File: src/rtl/pipe_hazard_ctrl.sv
// Pipeline sequencing controller: memory-handshake stalls, branch/jump redirect
// with bubble injection, memory-timeout trap, and saturating perf counters.
module pipe_hazard_ctrl #(
    parameter int unsigned FLUSH_DEPTH = 1,
    parameter int unsigned MEM_TIMEOUT = 255,
    parameter logic [31:0] NOP_INSTR   = 32'h00000013
) (
    input  logic        clk,
    input  logic        rst_n,
    input  logic [31:0] ir_ex,
    input  logic [31:0] ir_wb,
    input  logic        br_taken,
    input  logic        dmem_ack,
    input  logic        cnt_clr,
    output logic        dmem_req,
    output logic        stall,
    output logic        pc_sel,
    output logic        flush_ex,
    output logic        mem_err,
    output logic [15:0] stall_cnt,
    output logic [15:0] flush_cnt
);

    localparam int unsigned CNT_W  = 16;
    localparam int unsigned WAIT_W = 16;
    localparam int unsigned LEFT_W = 4;

    localparam logic [6:0] OP_LOAD   = 7'b0000011;
    localparam logic [6:0] OP_STORE  = 7'b0100011;
    localparam logic [6:0] OP_JAL    = 7'b1101111;
    localparam logic [6:0] OP_JALR   = 7'b1100111;
    localparam logic [6:0] OP_BRANCH = 7'b1100011;

    localparam logic [WAIT_W-1:0] WAIT_LAST  = WAIT_W'(MEM_TIMEOUT - 1);
    localparam logic [LEFT_W-1:0] LEFT_INIT  = LEFT_W'(FLUSH_DEPTH - 1);
    localparam logic [CNT_W-1:0]  CNT_MAX    = {CNT_W{1'b1}};

    typedef enum logic [1:0] {
        ST_RUN,
        ST_MEM_WAIT,
        ST_FLUSH,
        ST_ERROR
    } state_e;

    state_e              state_q, state_d;
    logic [WAIT_W-1:0]   wait_cnt_q, wait_cnt_d;
    logic [LEFT_W-1:0]   flush_left_q, flush_left_d;
    logic [CNT_W-1:0]    stall_cnt_q, stall_cnt_d;
    logic [CNT_W-1:0]    flush_cnt_q, flush_cnt_d;
    logic                mem_err_q, mem_err_d;

    logic wb_mem;
    logic ex_redirect;
    logic unused_ok;

    // Only the opcode fields matter here; the bubble word is owned by the buffer mux.
    assign unused_ok = ^{ir_wb[31:7], ir_ex[31:7], NOP_INSTR};

    always_comb begin
        wb_mem      = (ir_wb[6:0] == OP_LOAD) || (ir_wb[6:0] == OP_STORE);
        ex_redirect = (ir_ex[6:0] == OP_JAL) || (ir_ex[6:0] == OP_JALR) ||
                      ((ir_ex[6:0] == OP_BRANCH) && br_taken);
    end

    // Next-state and control outputs; stall always overrides redirect/flush.
    always_comb begin
        state_d      = state_q;
        wait_cnt_d   = wait_cnt_q;
        flush_left_d = flush_left_q;
        mem_err_d    = mem_err_q;
        pc_sel       = 1'b0;
        flush_ex     = 1'b0;

        dmem_req = wb_mem && ((state_q == ST_RUN) || (state_q == ST_MEM_WAIT));
        stall    = (dmem_req && !dmem_ack) || (state_q == ST_ERROR);

        unique case (state_q)
            ST_RUN: begin
                if (stall) begin
                    state_d    = ST_MEM_WAIT;
                    wait_cnt_d = WAIT_W'(1);
                end else if (ex_redirect) begin
                    pc_sel   = 1'b1;
                    flush_ex = 1'b1;
                    if (FLUSH_DEPTH > 1) begin
                        state_d      = ST_FLUSH;
                        flush_left_d = LEFT_INIT;
                    end
                end
            end
            ST_MEM_WAIT: begin
                if (!stall) begin
                    state_d    = ST_RUN;
                    wait_cnt_d = '0;
                end else if (wait_cnt_q == WAIT_LAST) begin
                    state_d   = ST_ERROR;
                    mem_err_d = 1'b1;
                end else begin
                    wait_cnt_d = wait_cnt_q + WAIT_W'(1);
                end
            end
            ST_FLUSH: begin
                if (!stall) begin
                    flush_ex     = 1'b1;
                    flush_left_d = flush_left_q - LEFT_W'(1);
                    if (flush_left_q == LEFT_W'(1)) begin
                        state_d = ST_RUN;
                    end
                end
            end
            ST_ERROR: begin
                mem_err_d = 1'b1;
            end
            default: begin
                state_d = ST_RUN;
            end
        endcase
    end

    // Saturating counters; clear beats increment.
    always_comb begin
        stall_cnt_d = stall_cnt_q;
        flush_cnt_d = flush_cnt_q;
        if (cnt_clr) begin
            stall_cnt_d = '0;
            flush_cnt_d = '0;
        end else begin
            if (stall && (stall_cnt_q != CNT_MAX)) begin
                stall_cnt_d = stall_cnt_q + CNT_W'(1);
            end
            if (pc_sel && (flush_cnt_q != CNT_MAX)) begin
                flush_cnt_d = flush_cnt_q + CNT_W'(1);
            end
        end
    end

    always_ff @(posedge clk or negedge rst_n) begin
        if (!rst_n) begin
            state_q      <= ST_RUN;
            wait_cnt_q   <= '0;
            flush_left_q <= '0;
            stall_cnt_q  <= '0;
            flush_cnt_q  <= '0;
            mem_err_q    <= 1'b0;
        end else begin
            state_q      <= state_d;
            wait_cnt_q   <= wait_cnt_d;
            flush_left_q <= flush_left_d;
            stall_cnt_q  <= stall_cnt_d;
            flush_cnt_q  <= flush_cnt_d;
            mem_err_q    <= mem_err_d;
        end
    end

    assign mem_err   = mem_err_q;
    assign stall_cnt = stall_cnt_q;
    assign flush_cnt = flush_cnt_q;

endmodule

File: config.mk
export PLATFORM = asap7
export DESIGN_NAME = pipe_hazard_ctrl
export DESIGN_NICKNAME = d
export VERILOG_FILES = /design/src/rtl/pipe_hazard_ctrl.sv
export SDC_FILE = /design/constraint.sdc
export NUM_CORES = 1
export LEC_CHECK = 0
export ABC_AREA = 0
export BUFFER_PORTS_ARGS = -buffer_cell BUFx2_ASAP7_75t_R
export CORE_MARGIN = 1
export CORE_UTILIZATION = 45
export CORNER = WC
export CTS_CLUSTER_DIAMETER = 15
export DETAILED_ROUTE_END_ITERATION = 8
export GPL_TIMING_DRIVEN = 0
export HOLD_SLACK_MARGIN = 3.0
export PLACE_DENSITY = 0.67
export SLEW_MARGIN = 20
export SYNTH_ARGS = -nofsm -noshare
export SYNTH_HDL_FRONTEND = slang
export SYNTH_SLANG_ARGS = --single-unit
File: constraint.sdc
# times in ps, capacitances in fF
create_clock -name clk -period 565 [get_ports clk]
set_clock_uncertainty 5 [all_clocks]
set_input_delay 113 -clock clk [delete_from_list [all_inputs] [get_ports clk]]
set_output_delay 113 -clock clk [all_outputs]
set_load 3 [all_outputs]
File: asap7_excerpts/config.mk
# Some lines of asap7/config.mk
# A value set with ?= is a default, which the design's own settings replace.
export DONT_USE_CELLS          = *x1p*_ASAP7* *xp*_ASAP7*
export DONT_USE_CELLS          += SDF* ICG*
export IO_PLACER_H             ?= M4
export IO_PLACER_V             ?= M5
export PLACE_DENSITY ?= 0.60
export MIN_ROUTING_LAYER       ?= M2
export MIN_CLK_ROUTING_LAYER   ?= M4
export MAX_ROUTING_LAYER       ?= M7
File: asap7_excerpts/tech.lef
# Some lines of asap7/lef/asap7_tech_1x_201209.lef
LAYER M2
  TYPE ROUTING ;
  DIRECTION HORIZONTAL ;
  WIDTH 0.018 ;
  PITCH 0.045 0.036 ;
END M2
LAYER M3
  TYPE ROUTING ;
  DIRECTION VERTICAL ;
  PITCH 0.036 ;
  WIDTH 0.018 ;
END M3
LAYER M4
  TYPE ROUTING ;
  DIRECTION HORIZONTAL ;
  PITCH 0.048 ;
  WIDTH 0.024 ;
END M4
LAYER M5
  TYPE ROUTING ;
  DIRECTION VERTICAL ;
  PITCH 0.048 ;
  WIDTH 0.024 ;
END M5
LAYER M6
  TYPE ROUTING ;
  DIRECTION HORIZONTAL ;
  PITCH 0.064 ;
  WIDTH 0.032 ;
END M6
LAYER M7
  TYPE ROUTING ;
  DIRECTION VERTICAL ;
  PITCH 0.064 ;
  WIDTH 0.032 ;
  TYPE ROUTING ;
  DIRECTION VERTICAL ;
END M7
# Some lines of asap7/lef/asap7sc7p5t_28_R_1x_220121a.lef
SITE asap7sc7p5t
  CLASS CORE ;
  SIZE 0.054 BY 0.270 ;
END asap7sc7p5t
File: asap7_excerpts/setRC.tcl
# Some lines of asap7/setRC.tcl
# Resistance in kohm and capacitance in fF, per um of wire. Final timing uses extracted values instead.
set_layer_rc -layer M2 -resistance 4.62311E-02 -capacitance 1.84542E-01
set_layer_rc -layer M3 -resistance 3.63251E-02 -capacitance 1.53955E-01
set_layer_rc -layer M4 -resistance 2.03083E-02 -capacitance 1.89434E-01
set_layer_rc -layer M5 -resistance 1.93005E-02 -capacitance 1.71593E-01
set_layer_rc -layer M6 -resistance 1.18619E-02 -capacitance 1.76146E-01
set_layer_rc -layer M7 -resistance 1.25311E-02 -capacitance 1.47030E-01
set_wire_rc -signal -resistance 3.23151E-02 -capacitance 1.73323E-01
set_wire_rc -clock -resistance 5.13971E-02 -capacitance 1.44549E-01
File: asap7_excerpts/cells.lib
/* Parts of the Liberty data used for synthesis and timing (excerpt, values as in the source). It
   holds, for a selection of cell families, the type with the most instances after synthesis of run
   1. Some cells of the worst setup path after synthesis of run 1 are included. Delay tables are
   given for some arcs of that path. All files have the units and conditions of the first.
   Everything else is left out. */
/* asap7/lib/NLDM/asap7sc7p5t_INVBUF_RVT_SS_nldm_220122.lib.gz */
library (asap7sc7p5t_INVBUF_RVT_SS_nldm_211120) {
  delay_model : table_lookup;
  capacitive_load_unit (1,ff);
  leakage_power_unit : "1pW";
  time_unit : "1ps";
  voltage_unit : "1V";
  input_threshold_pct_fall : 50;
  input_threshold_pct_rise : 50;
  nom_temperature : 100;
  nom_voltage : 0.63;
  output_threshold_pct_fall : 50;
  output_threshold_pct_rise : 50;
  slew_lower_threshold_pct_fall : 10;
  slew_lower_threshold_pct_rise : 10;
  slew_upper_threshold_pct_fall : 90;
  slew_upper_threshold_pct_rise : 90;
  operating_conditions (PVT_0P63V_100C) {
    process : 1;
    temperature : 100;
    voltage : 0.63;
  }
  lu_table_template (delay_template_7x7_x1) {
    variable_1 : input_net_transition;
    variable_2 : total_output_net_capacitance;
  }
  cell (BUFx6f_ASAP7_75t_R) {
    area : 0.1458;
    pin (Y) {
      direction : output;
      function : "A";
      max_capacitance : 184.32;
      timing () {
        related_pin : "A";
        timing_sense : positive_unate;
        timing_type : combinational;
        cell_rise (delay_template_7x7_x1) {
          index_1 ("5, 10, 20, 40, 80, 160, 320");
          index_2 ("2.88, 5.76, 11.52, 23.04, 46.08, 92.16, 184.32");
          values ( \
            "20.5335, 24.3213, 31.0418, 43.7513, 68.6791, 118.332, 217.476", \
            "22.4354, 26.2877, 32.9521, 45.683, 70.6435, 120.283, 219.439", \
            "26.0903, 29.8465, 36.5101, 49.2132, 74.2049, 123.891, 223.056", \
            "32.6793, 36.4116, 43.1712, 55.8653, 80.8319, 130.511, 229.672", \
            "41.9632, 45.89, 52.7456, 65.4894, 90.5078, 140.126, 239.295", \
            "55.0518, 59.2984, 66.3618, 79.146, 104.113, 153.693, 252.871", \
            "72.2747, 77.3622, 84.9622, 97.9026, 122.668, 172.183, 271.924" \
          );
        }
      }
    }
    pin (A) {
      direction : input;
      capacitance : 1.11924;
    }
  }
  cell (INVx1_ASAP7_75t_R) {
    area : 0.04374;
    leakage_power () {
      value : 707.158;
    }
    pin (Y) {
      direction : output;
      function : "!A";
      max_capacitance : 46.08;
      timing () {
        related_pin : "A";
        timing_sense : negative_unate;
        timing_type : combinational;
        cell_rise (delay_template_7x7_x1) {
          index_1 ("5, 10, 20, 40, 80, 160, 320");
          index_2 ("0.72, 1.44, 2.88, 5.76, 11.52, 23.04, 46.08");
          values ( \
            "9.93603, 14.6233, 23.8787, 42.3144, 79.1168, 152.711, 299.817", \
            "11.7055, 16.4251, 25.6911, 44.1006, 80.8881, 154.471, 301.598", \
            "15.21, 20.0288, 29.3156, 47.7034, 84.4857, 158.116, 305.027", \
            "20.1677, 26.8262, 36.9058, 55.3468, 92.0173, 165.379, 312.396", \
            "26.7299, 36.0015, 49.924, 70.5385, 107.323, 180.453, 327.172", \
            "35.0102, 47.861, 67.3146, 96.2208, 137.845, 211.234, 357.597", \
            "45.5214, 63.2034, 89.6068, 130.32, 188.379, 272.288, 419.513" \
          );
        }
      }
    }
    pin (A) {
      direction : input;
      capacitance : 0.578766;
    }
  }
}
/* asap7/lib/NLDM/asap7sc7p5t_OA_RVT_SS_nldm_211120.lib.gz */
library (asap7sc7p5t_OA_RVT_SS_nldm_211120) {
  cell (OAI21x1_ASAP7_75t_R) {
    area : 0.11664;
    leakage_power () {
      value : 1909.21;
    }
    pin (Y) {
      direction : output;
      function : "(!A1 * !A2) + (!B)";
      max_capacitance : 46.08;
    }
    pin (A1) {
      direction : input;
      capacitance : 1.02824;
    }
    pin (A2) {
      direction : input;
      capacitance : 0.874367;
    }
    pin (B) {
      direction : input;
      capacitance : 1.16756;
    }
  }
}
/* asap7/lib/NLDM/asap7sc7p5t_SEQ_RVT_SS_nldm_220123.lib */
library (asap7sc7p5t_SEQ_RVT_SS_nldm_220123) {
  cell (DFFASRHQNx1_ASAP7_75t_R) {
    area : 0.37908;
    leakage_power () {
      value : 4004.39;
    }
    pin (QN) {
      direction : output;
      function : "IQN";
      max_capacitance : 46.08;
    }
    pin (CLK) {
      direction : input;
      capacitance : 0.433982;
    }
    pin (D) {
      direction : input;
      capacitance : 0.527811;
    }
    pin (RESETN) {
      direction : input;
      capacitance : 0.704025;
    }
    pin (SETN) {
      direction : input;
      capacitance : 1.02641;
    }
    ff (IQN,IQNN) {
      clear : "!SETN";
      clocked_on : "CLK";
      next_state : "!D";
      preset : "!RESETN";
    }
  }
}
/* asap7/lib/NLDM/asap7sc7p5t_SIMPLE_RVT_SS_nldm_211120.lib.gz */
library (asap7sc7p5t_SIMPLE_RVT_SS_nldm_211120) {
  lu_table_template (delay_template_7x7_x1) {
    variable_1 : input_net_transition;
    variable_2 : total_output_net_capacitance;
  }
  cell (AND3x1_ASAP7_75t_R) {
    area : 0.08748;
    leakage_power () {
      value : 1507.8;
    }
    pin (Y) {
      direction : output;
      function : "(A * B * C)";
      max_capacitance : 46.08;
    }
    pin (A) {
      direction : input;
      capacitance : 0.548668;
    }
    pin (B) {
      direction : input;
      capacitance : 0.511133;
    }
    pin (C) {
      direction : input;
      capacitance : 0.510343;
    }
  }
  cell (AND4x2_ASAP7_75t_R) {
    area : 0.11664;
    pin (Y) {
      direction : output;
      function : "(A * B * C * D)";
      max_capacitance : 92.16;
      timing () {
        related_pin : "C";
        timing_sense : positive_unate;
        timing_type : combinational;
        cell_rise (delay_template_7x7_x1) {
          index_1 ("5, 10, 20, 40, 80, 160, 320");
          index_2 ("1.44, 2.88, 5.76, 11.52, 23.04, 46.08, 92.16");
          values ( \
            "51.4908, 58.8839, 70.9544, 91.594, 129.605, 203.815, 351.543", \
            "52.7372, 60.1475, 72.2193, 92.842, 130.869, 205.074, 352.81", \
            "54.8597, 62.2487, 74.3308, 94.9729, 132.991, 207.206, 354.929", \
            "58.8038, 66.2032, 78.2131, 98.842, 136.881, 211.103, 358.829", \
            "66.1564, 73.651, 85.6577, 106.33, 144.343, 218.542, 366.267", \
            "78.2242, 85.9686, 98.3926, 119.434, 157.813, 232.082, 379.784", \
            "96.9872, 105.18, 118.255, 139.748, 178.368, 253.05, 400.93" \
          );
        }
      }
    }
    pin (A) {
      direction : input;
      capacitance : 0.551918;
    }
    pin (B) {
      direction : input;
      capacitance : 0.510145;
    }
    pin (C) {
      direction : input;
      capacitance : 0.506516;
    }
    pin (D) {
      direction : input;
      capacitance : 0.524189;
    }
  }
}
Cells and area after synthesis of run 1, for the excerpt's cell types

Cells by type:

| library cell     | count | total area (µm²) |
|---|---|---|
| INVx1            | 68    | 2.974 |
| DFFASRHQNx1      | 55    | 20.849 |
| AND3x1           | 31    | 2.712 |
| OAI21x1          | 22    | 2.566 |
| BUFx6f           | 2     | 0.292 |
| AND4x2           | 1     | 0.117 |
| other types (26) | 174   | 17.409 |
| total            | 353   | 46.918 |

Worst setup path after synthesis of run 1, arc by arc

No wires, ideal clock.

Path kind: register -> register
Launch clock arrival: 0.0 ps

Arc by arc:

| library cell | pins    | edge in and out | slew at the input (ps) | load (fF) | arc delay (ps) |
|---|---|---|---|---|---|
| DFFASRHQNx1  | CLK->QN | rise->fall      | 0.0                    | 2.76      | 100.9 |
| OR4x1        | C->Y    | fall->fall      | 58.9                   | 2.90      | 81.8 |
| OR5x1        | E->Y    | fall->fall      | 44.8                   | 3.50      | 99.6 |
| INVx1        | A->Y    | fall->rise      | 55.0                   | 0.94      | 24.9 |
| AND4x2       | C->Y    | rise->rise      | 29.5                   | 2.86      | 64.0 |
| AO21x1       | A2->Y   | rise->rise      | 36.8                   | 0.36      | 31.3 |
| OA211x2      | B->Y    | rise->rise      | 13.9                   | 1.12      | 39.8 |
| BUFx6f       | A->Y    | rise->rise      | 21.2                   | 0.53      | 23.4 |

Arrival time: 465.8 ps
Data required time: 527.5 ps
Path slack: 61.7 ps

==> impl_metrics.ini, run 1 <==
[run_status]
status = completed

[setup_path]
regToRegStartpoint = flush_cnt[2]
start_kind = flip-flop
cp_slowest_cell = DFFASRHQNx1
slowest_delay_ps = 126
crit_fanout = 5
regToRegSetupSlack_ps = 25
cp_common_cell = AND4x1
crit_arrival_ps = 429
crit_chain = AND4x1 -> AND4x1 -> AND2x4 -> NAND2x2 -> INVx2 -> BUFx3
crit_path_end_kind = output pin
r2r_cells = 7
required_ps = 447
critPathKind = flip-flop to output pin
timing.rr.end = flush_cnt[9]

[logic_synthesis]
syn-cell-area_um2 = 46.92
async_flop_share = 1.000
synth-adder-area-share = 0
syn_area_per_cell_um2 = 0.1329
yosys_warnings = 1
yosysUniqueCellTypes = 32
syn-instance-count = 353
synth_comb_area_leader = simple AND/OR/NAND/NOR gates
synth_flop_cell = DFFASRHQNx1
yosys.area_share.simple = 0.2719
synth-compound-area-share = 0.1579
yosys_register_bits = 55
ys_seq_area_frac = 0.4444
synth_xor_area_frac = 0.02735

[floorplanning]
initial_utilization = 0.4626
fp.coreArea_um2 = 101.4
die_y_um = 12.21
fp-row-count = 37
die_x_um = 12.21
die-area_um2 = 149.1
ios = 106

[cells_and_area]
n_antenna_cell = 0
finish.instance_area_um2 = 57.53
fin_nets = 548
stdcell_count = 554
area.growth.synth_to_final_pct = 22.62
drive_gt1_frac = 0.3021
layout_commonest_cell = BUFx2
mostFrequentLayoutCells = BUFx2, INVx1, DFFASRHQNx1, TIEHIx1, AND3x1

[hold_path]
hold_path_class = input pin to asynchronous set/reset pin

[timing]
setup_viol = 0
tns_ps = 0
grt_setup_unrepaired = false
timing.final.hold_violations = 0
period_needed_ps = 546.8
slew_headroom = 0.6397
tightest_slew_ps = 115.3
maxSlewViolCount = 0
fin_crit_sh = 0.9678
fmax_ghz = 1.829

[drt]
post-route-drc-count = 0
wl_um = 902
via_count = 3529
viasPerCell = 6.370
wl_per_cell_um = 1.628
ant_nets = 0
firstDrtPassIters = 3
dr.first_iter.drc_count = 85

[global_routing]
grt_pass1_wl_um = 1514
grt.busiest_layer = M2
grt_use_m4 = 0.03288
gr-total-overflow = 0
grt_max_degree = 25
track_usage = 0.07618
m2_usage = 0.1720
use_m3 = 0.1515
grt_pass1_vias = 3369

[placed_design]
detailed_place.area_um2 = 55.91
dp_hpwl_um = 694.4
dp_cells = 537
io_buffers = 54
routabilityCongestion = 0.5518

[clock_network]
cts.sink_count = 55
cts_root_buf = BUFx2
tritoncts = built
htree_levels = 2
clock_latency_ps = 91
clockBufferDepth = 2
numCtsBuffers = 5
clk_pin_slew_ps = 77

[power]
pwr-share-comb = 0.130
p_leak_uw = 0.6689
vdd_ir_drop_max_mv = 0.9619
power_density_mw_per_mm2 = 2107
power_switching_share = 0.3386
power.internal_uw = 79.49
seqPwrFrac = 0.484
power.share.clock = 0.386
switching_power_uw = 41.04

[flow_run]
maxCapViolCount = 0
-- kinds of logic after synthesis --
kind of cell,Yosys count
simple gates,136
buf+inv,86
compound gates,67
flops,55
xor+xnor,8
other cells,1
-- what timing repair did --
item | CTS | global route
hold buffers | 1 | 0
setup buffers | 2 | 7
gates resized for setup | 3 | 1
pin swaps | 3 | 3
endpoints found under the hold margin | 13 | 0
cloned | 0 | 0
endpoints found under the setup margin | 3 | 2
-- power groups by stage --
stage | combinational, uW | sequential [uW] | clock (uW)
finish | 15.8 | 58.7 | 46.7
global route | 16.9 | 59.0 | 50.1
CTS | 15.7 | 58.7 | 47.4
detailed placement | 15.5 | 60.5 | 0
global placement | 14.3 | 60.5 | 0
floorplan | 9.87 | 60.0 | 0
-- per-stage QoR --
stage                 util  setup slack, ps  total power, uW  hold WS [ps]
floorplan                -            61.74            69.83         74.98
global placement    0.5460            36.56            74.78         81.22
detailed placement  0.5513            35.40            75.98         81.73
CTS                 0.5621            3.230            121.8         22.85
global route        0.5673          0.07355            126.0         15.47
finish              0.5673            18.17            121.2         26.46
-- synthesized netlist by cell type (6+ instances only) --
cell type / count / share of area
AND2x2: 11 / 0.021
AND4x1: 8 / 0.017
OR4x1: 20 / 0.044
OA21x2: 8 / 0.017
OA211x2: 10 / 0.025
NOR2x1: 10 / 0.019
OR5x1: 6 / 0.015
OR2x2: 9 / 0.017
BUFx3: 8 / 0.015
XNOR2x2: 8 / 0.027
AND3x1: 31 / 0.058
OAI21x1: 22 / 0.055
BUFx2: 6 / 0.0093
NAND2x1: 14 / 0.026
OR3x1: 18 / 0.034
AO21x1: 19 / 0.035
DFFASRHQNx1: 55 / 0.44
INVx1: 68 / 0.063
-- worst max-delay path by stage --
stage / from / slack [ps] / end / cells after the start
floorplan: flush_cnt[2] / 62 / flush_cnt[9] / 7
global placement: state_q[1] / 37 / wait_cnt_q[15] / 8
detailed placement: state_q[1] / 35 / wait_cnt_q[15] / 8
CTS: state_q[1] / 3 / pc_sel / 6
global route: state_q[1] / 0.07 / pc_sel / 6
finish: state_q[1] / 18 / pc_sel / 6
-- area by class of cell --
cell class                 count  area [um^2]
buffer                        16        1.473
tap                           74        2.158
timing repair buffer          66        5.220
clock buffer                   7       0.7436
tie                           55        2.406
fill                         566        43.89
sequential                    55        20.85
inverter                      69        3.033
multi-input combinational    211        21.58
clock inverter                 1      0.07290
-- per-layer routing --
layer | vias up | routed length, um
M5 | 0 | 23
M4 | 29 | 82
M3 | 165 | 432
M1 | 1393 | -
M6 | 0 | 0
M2 | 1942 | 363
M7 | - | 0
-- flip-flops by register name (all words and copies together) (netlist names) --
register / cells
state_q: 2
wait_cnt_q: 16
stall_cnt: 16
mem_err: 1
flush_cnt: 16
flush_left_q: 4
-- critical path, delay by kind of cell, from the launching register on --
family	cells	cell delay, ps
simple gates	4	163
flops	1	126
buf+inv	2	48
Power figures use the tool's default switching activity.
==> run 2, diff against run 1 <==
--- a/config.mk
+++ b/config.mk
@@ -7,6 +7,7 @@
 export LEC_CHECK = 0
 export ABC_AREA = 0
 export BUFFER_PORTS_ARGS = -buffer_cell BUFx2_ASAP7_75t_R
+export CORE_ASPECT_RATIO = 1.25
 export CORE_MARGIN = 1
 export CORE_UTILIZATION = 45
 export CORNER = WC
==> run 2 against run 1 <==
First-iteration DRC count fell by 19%. Register-to-register slack got worse by 2 ps. Die area rose by 0.17%. Via count rose by 0.91%. Routed wire length rose by 1.0%. Critical path depth rose by 1. Core utilization rose by 0.37 points.
==> impl_metrics.ini, run 2 (synthesized netlist as in run 1, its figures left out) <==
[run_status]
status = completed

[floorplanning]
initial_utilization = 0.4672
die_x_um = 11.13
die_y_um = 13.42
fp.coreArea_um2 = 100.4
ios = 106
die-area_um2 = 149.3
fp-row-count = 41

[clock_network]
clk_pin_slew_ps = 46
cts.sink_count = 55
htree_levels = 2
numCtsBuffers = 5
cts_root_buf = BUFx4
tritoncts = built
clockBufferDepth = 2
clock_latency_ps = 88

[hold_path]
hold_path_class = input pin to asynchronous set/reset pin

[cells_and_area]
layout_commonest_cell = INVx1
finish.instance_area_um2 = 57.34
n_antenna_cell = 0
fin_nets = 542
post-route-util = 0.5710
stdcell_count = 556
mostFrequentLayoutCells = INVx1, BUFx2, DFFASRHQNx1, TIEHIx1, AND3x1
area.growth.synth_to_final_pct = 22.22
fill_cells = 609
drive_gt1_frac = 0.2911

[drt]
firstDrtPassIters = 3
via_count = 3561
dr.first_iter.drc_count = 69
wl_per_cell_um = 1.638
ant_nets = 0
wl_um = 911
viasPerCell = 6.405
post-route-drc-count = 0

[placed_design]
dp_cells = 545
io_buffers = 54
dp_slack_ps = 35.13
routabilityCongestion = 0.5677
dp_hpwl_um = 718.3
detailed_place.area_um2 = 56.15

[setup_path]
critPathTopFamily = simple AND/OR/NAND/NOR gates
path_buf_inv = 3
slowest_delay_ps = 95
crit_arrival_ps = 428
crit_cells = 7
crit_chain = BUFx6f -> AND4x1 -> AND4x1 -> AND2x4 -> NAND2x2 -> INVx2 -> BUFx2
cp_common_cell = AND4x1
start_kind = flip-flop
cp_slowest_cell = DFFASRHQNx1
crit_fanout = 8
r2r_cells = 7
critPathKind = flip-flop to output pin
crit_path_end_kind = output pin
required_ps = 447

[timing]
fin_ws_ps = 18.84
fin_crit_sh = 0.9667
whs_ps = 14.72
period_needed_ps = 546.2
tightest_slew_ps = 116.7
maxSlewViolCount = 0
fmax_ghz = 1.831
slew_headroom = 0.6352
setup_viol = 0
timing.final.hold_violations = 0

[global_routing]
gr-total-overflow = 0
grt_max_degree = 24
grt_pass1_vias = 3374
track_usage = 0.07765
grt_pass1_wl_um = 1527

[power]
p_leak_uw = 0.6603
power_density_mw_per_mm2 = 2092
vdd_ir_drop_max_mv = 0.8973

[flow_run]
maxCapViolCount = 0
[run 2: changes by cell type in the layout (fill, tap and decap cells not counted), sizes merged]
cell	delta
BUF	-7
INV	+1
[run 2: final cells by class]
| type | count | area (um^2) | area share |
|---|---|---|---|
| multi-input cells | 211 | 21.56 | 0.3760 |
| flip-flops and latches | 55 | 20.85 | 0.3636 |
| repair buffers | 60 | 4.782 | 0.08340 |
| inverters | 69 | 3.033 | 0.05289 |
| tie cells | 55 | 2.406 | 0.04195 |
| well taps | 82 | 2.391 | 0.04170 |
| plain buffers | 16 | 1.531 | 0.02670 |
| clock buffers | 6 | 0.5832 | 0.01017 |
| clock inverters | 2 | 0.2041 | 0.003560 |
[run 2: path summary, 6_finish.rpt]
path,start,end,slack [ps]
max,state_q[0],pc_sel,19
min,rst_n,wait_cnt_q[10],15
max reg2reg,flush_cnt[2],flush_cnt[9],23
min reg2reg,stall_cnt[15],stall_cnt[15],81
max in group asynchronous,rst_n,stall_cnt[12],418
min in group clk,cnt_clr,stall_cnt[15],37
[run 2: repair_timing]
action                                  4_1_cts  5_1_grt
pin swaps                                     0        1
gates resized for setup                       2        1
hold buffers                                  0        0
endpoints found under the setup margin        2        3
gates cloned                                  0        0
setup buffers                                 1        3
[run 2: where the power goes]
part,internal (uW),switching (uW)
combinational,6.10,9.06
clock,15.9,29.7
sequential,54.9,3.69
[run 2: routing by layer]
layer / vias to the layer above / share of wire / global-route usage / routed length, um
M7: - / 0 / 0 / 0
M6: 0 / 0 / 0 / 0
M5: 0 / 0.024 / 0.02164 / 22
M4: 35 / 0.079 / 0.02446 / 72
M3: 160 / 0.53 / 0.1674 / 484
M2: 1985 / 0.36 / 0.1641 / 330
M1: 1381 / - / - / -
[run 2: through the flow]
step | power (uW) | setup TNS (ps)
floorplan | 69.83 | 0
global placement | 74.90 | 0
detailed placement | 75.99 | 0
CTS | 121.0 | 0
global route | 124.8 | -0.4543
finish | 120.0 | 0
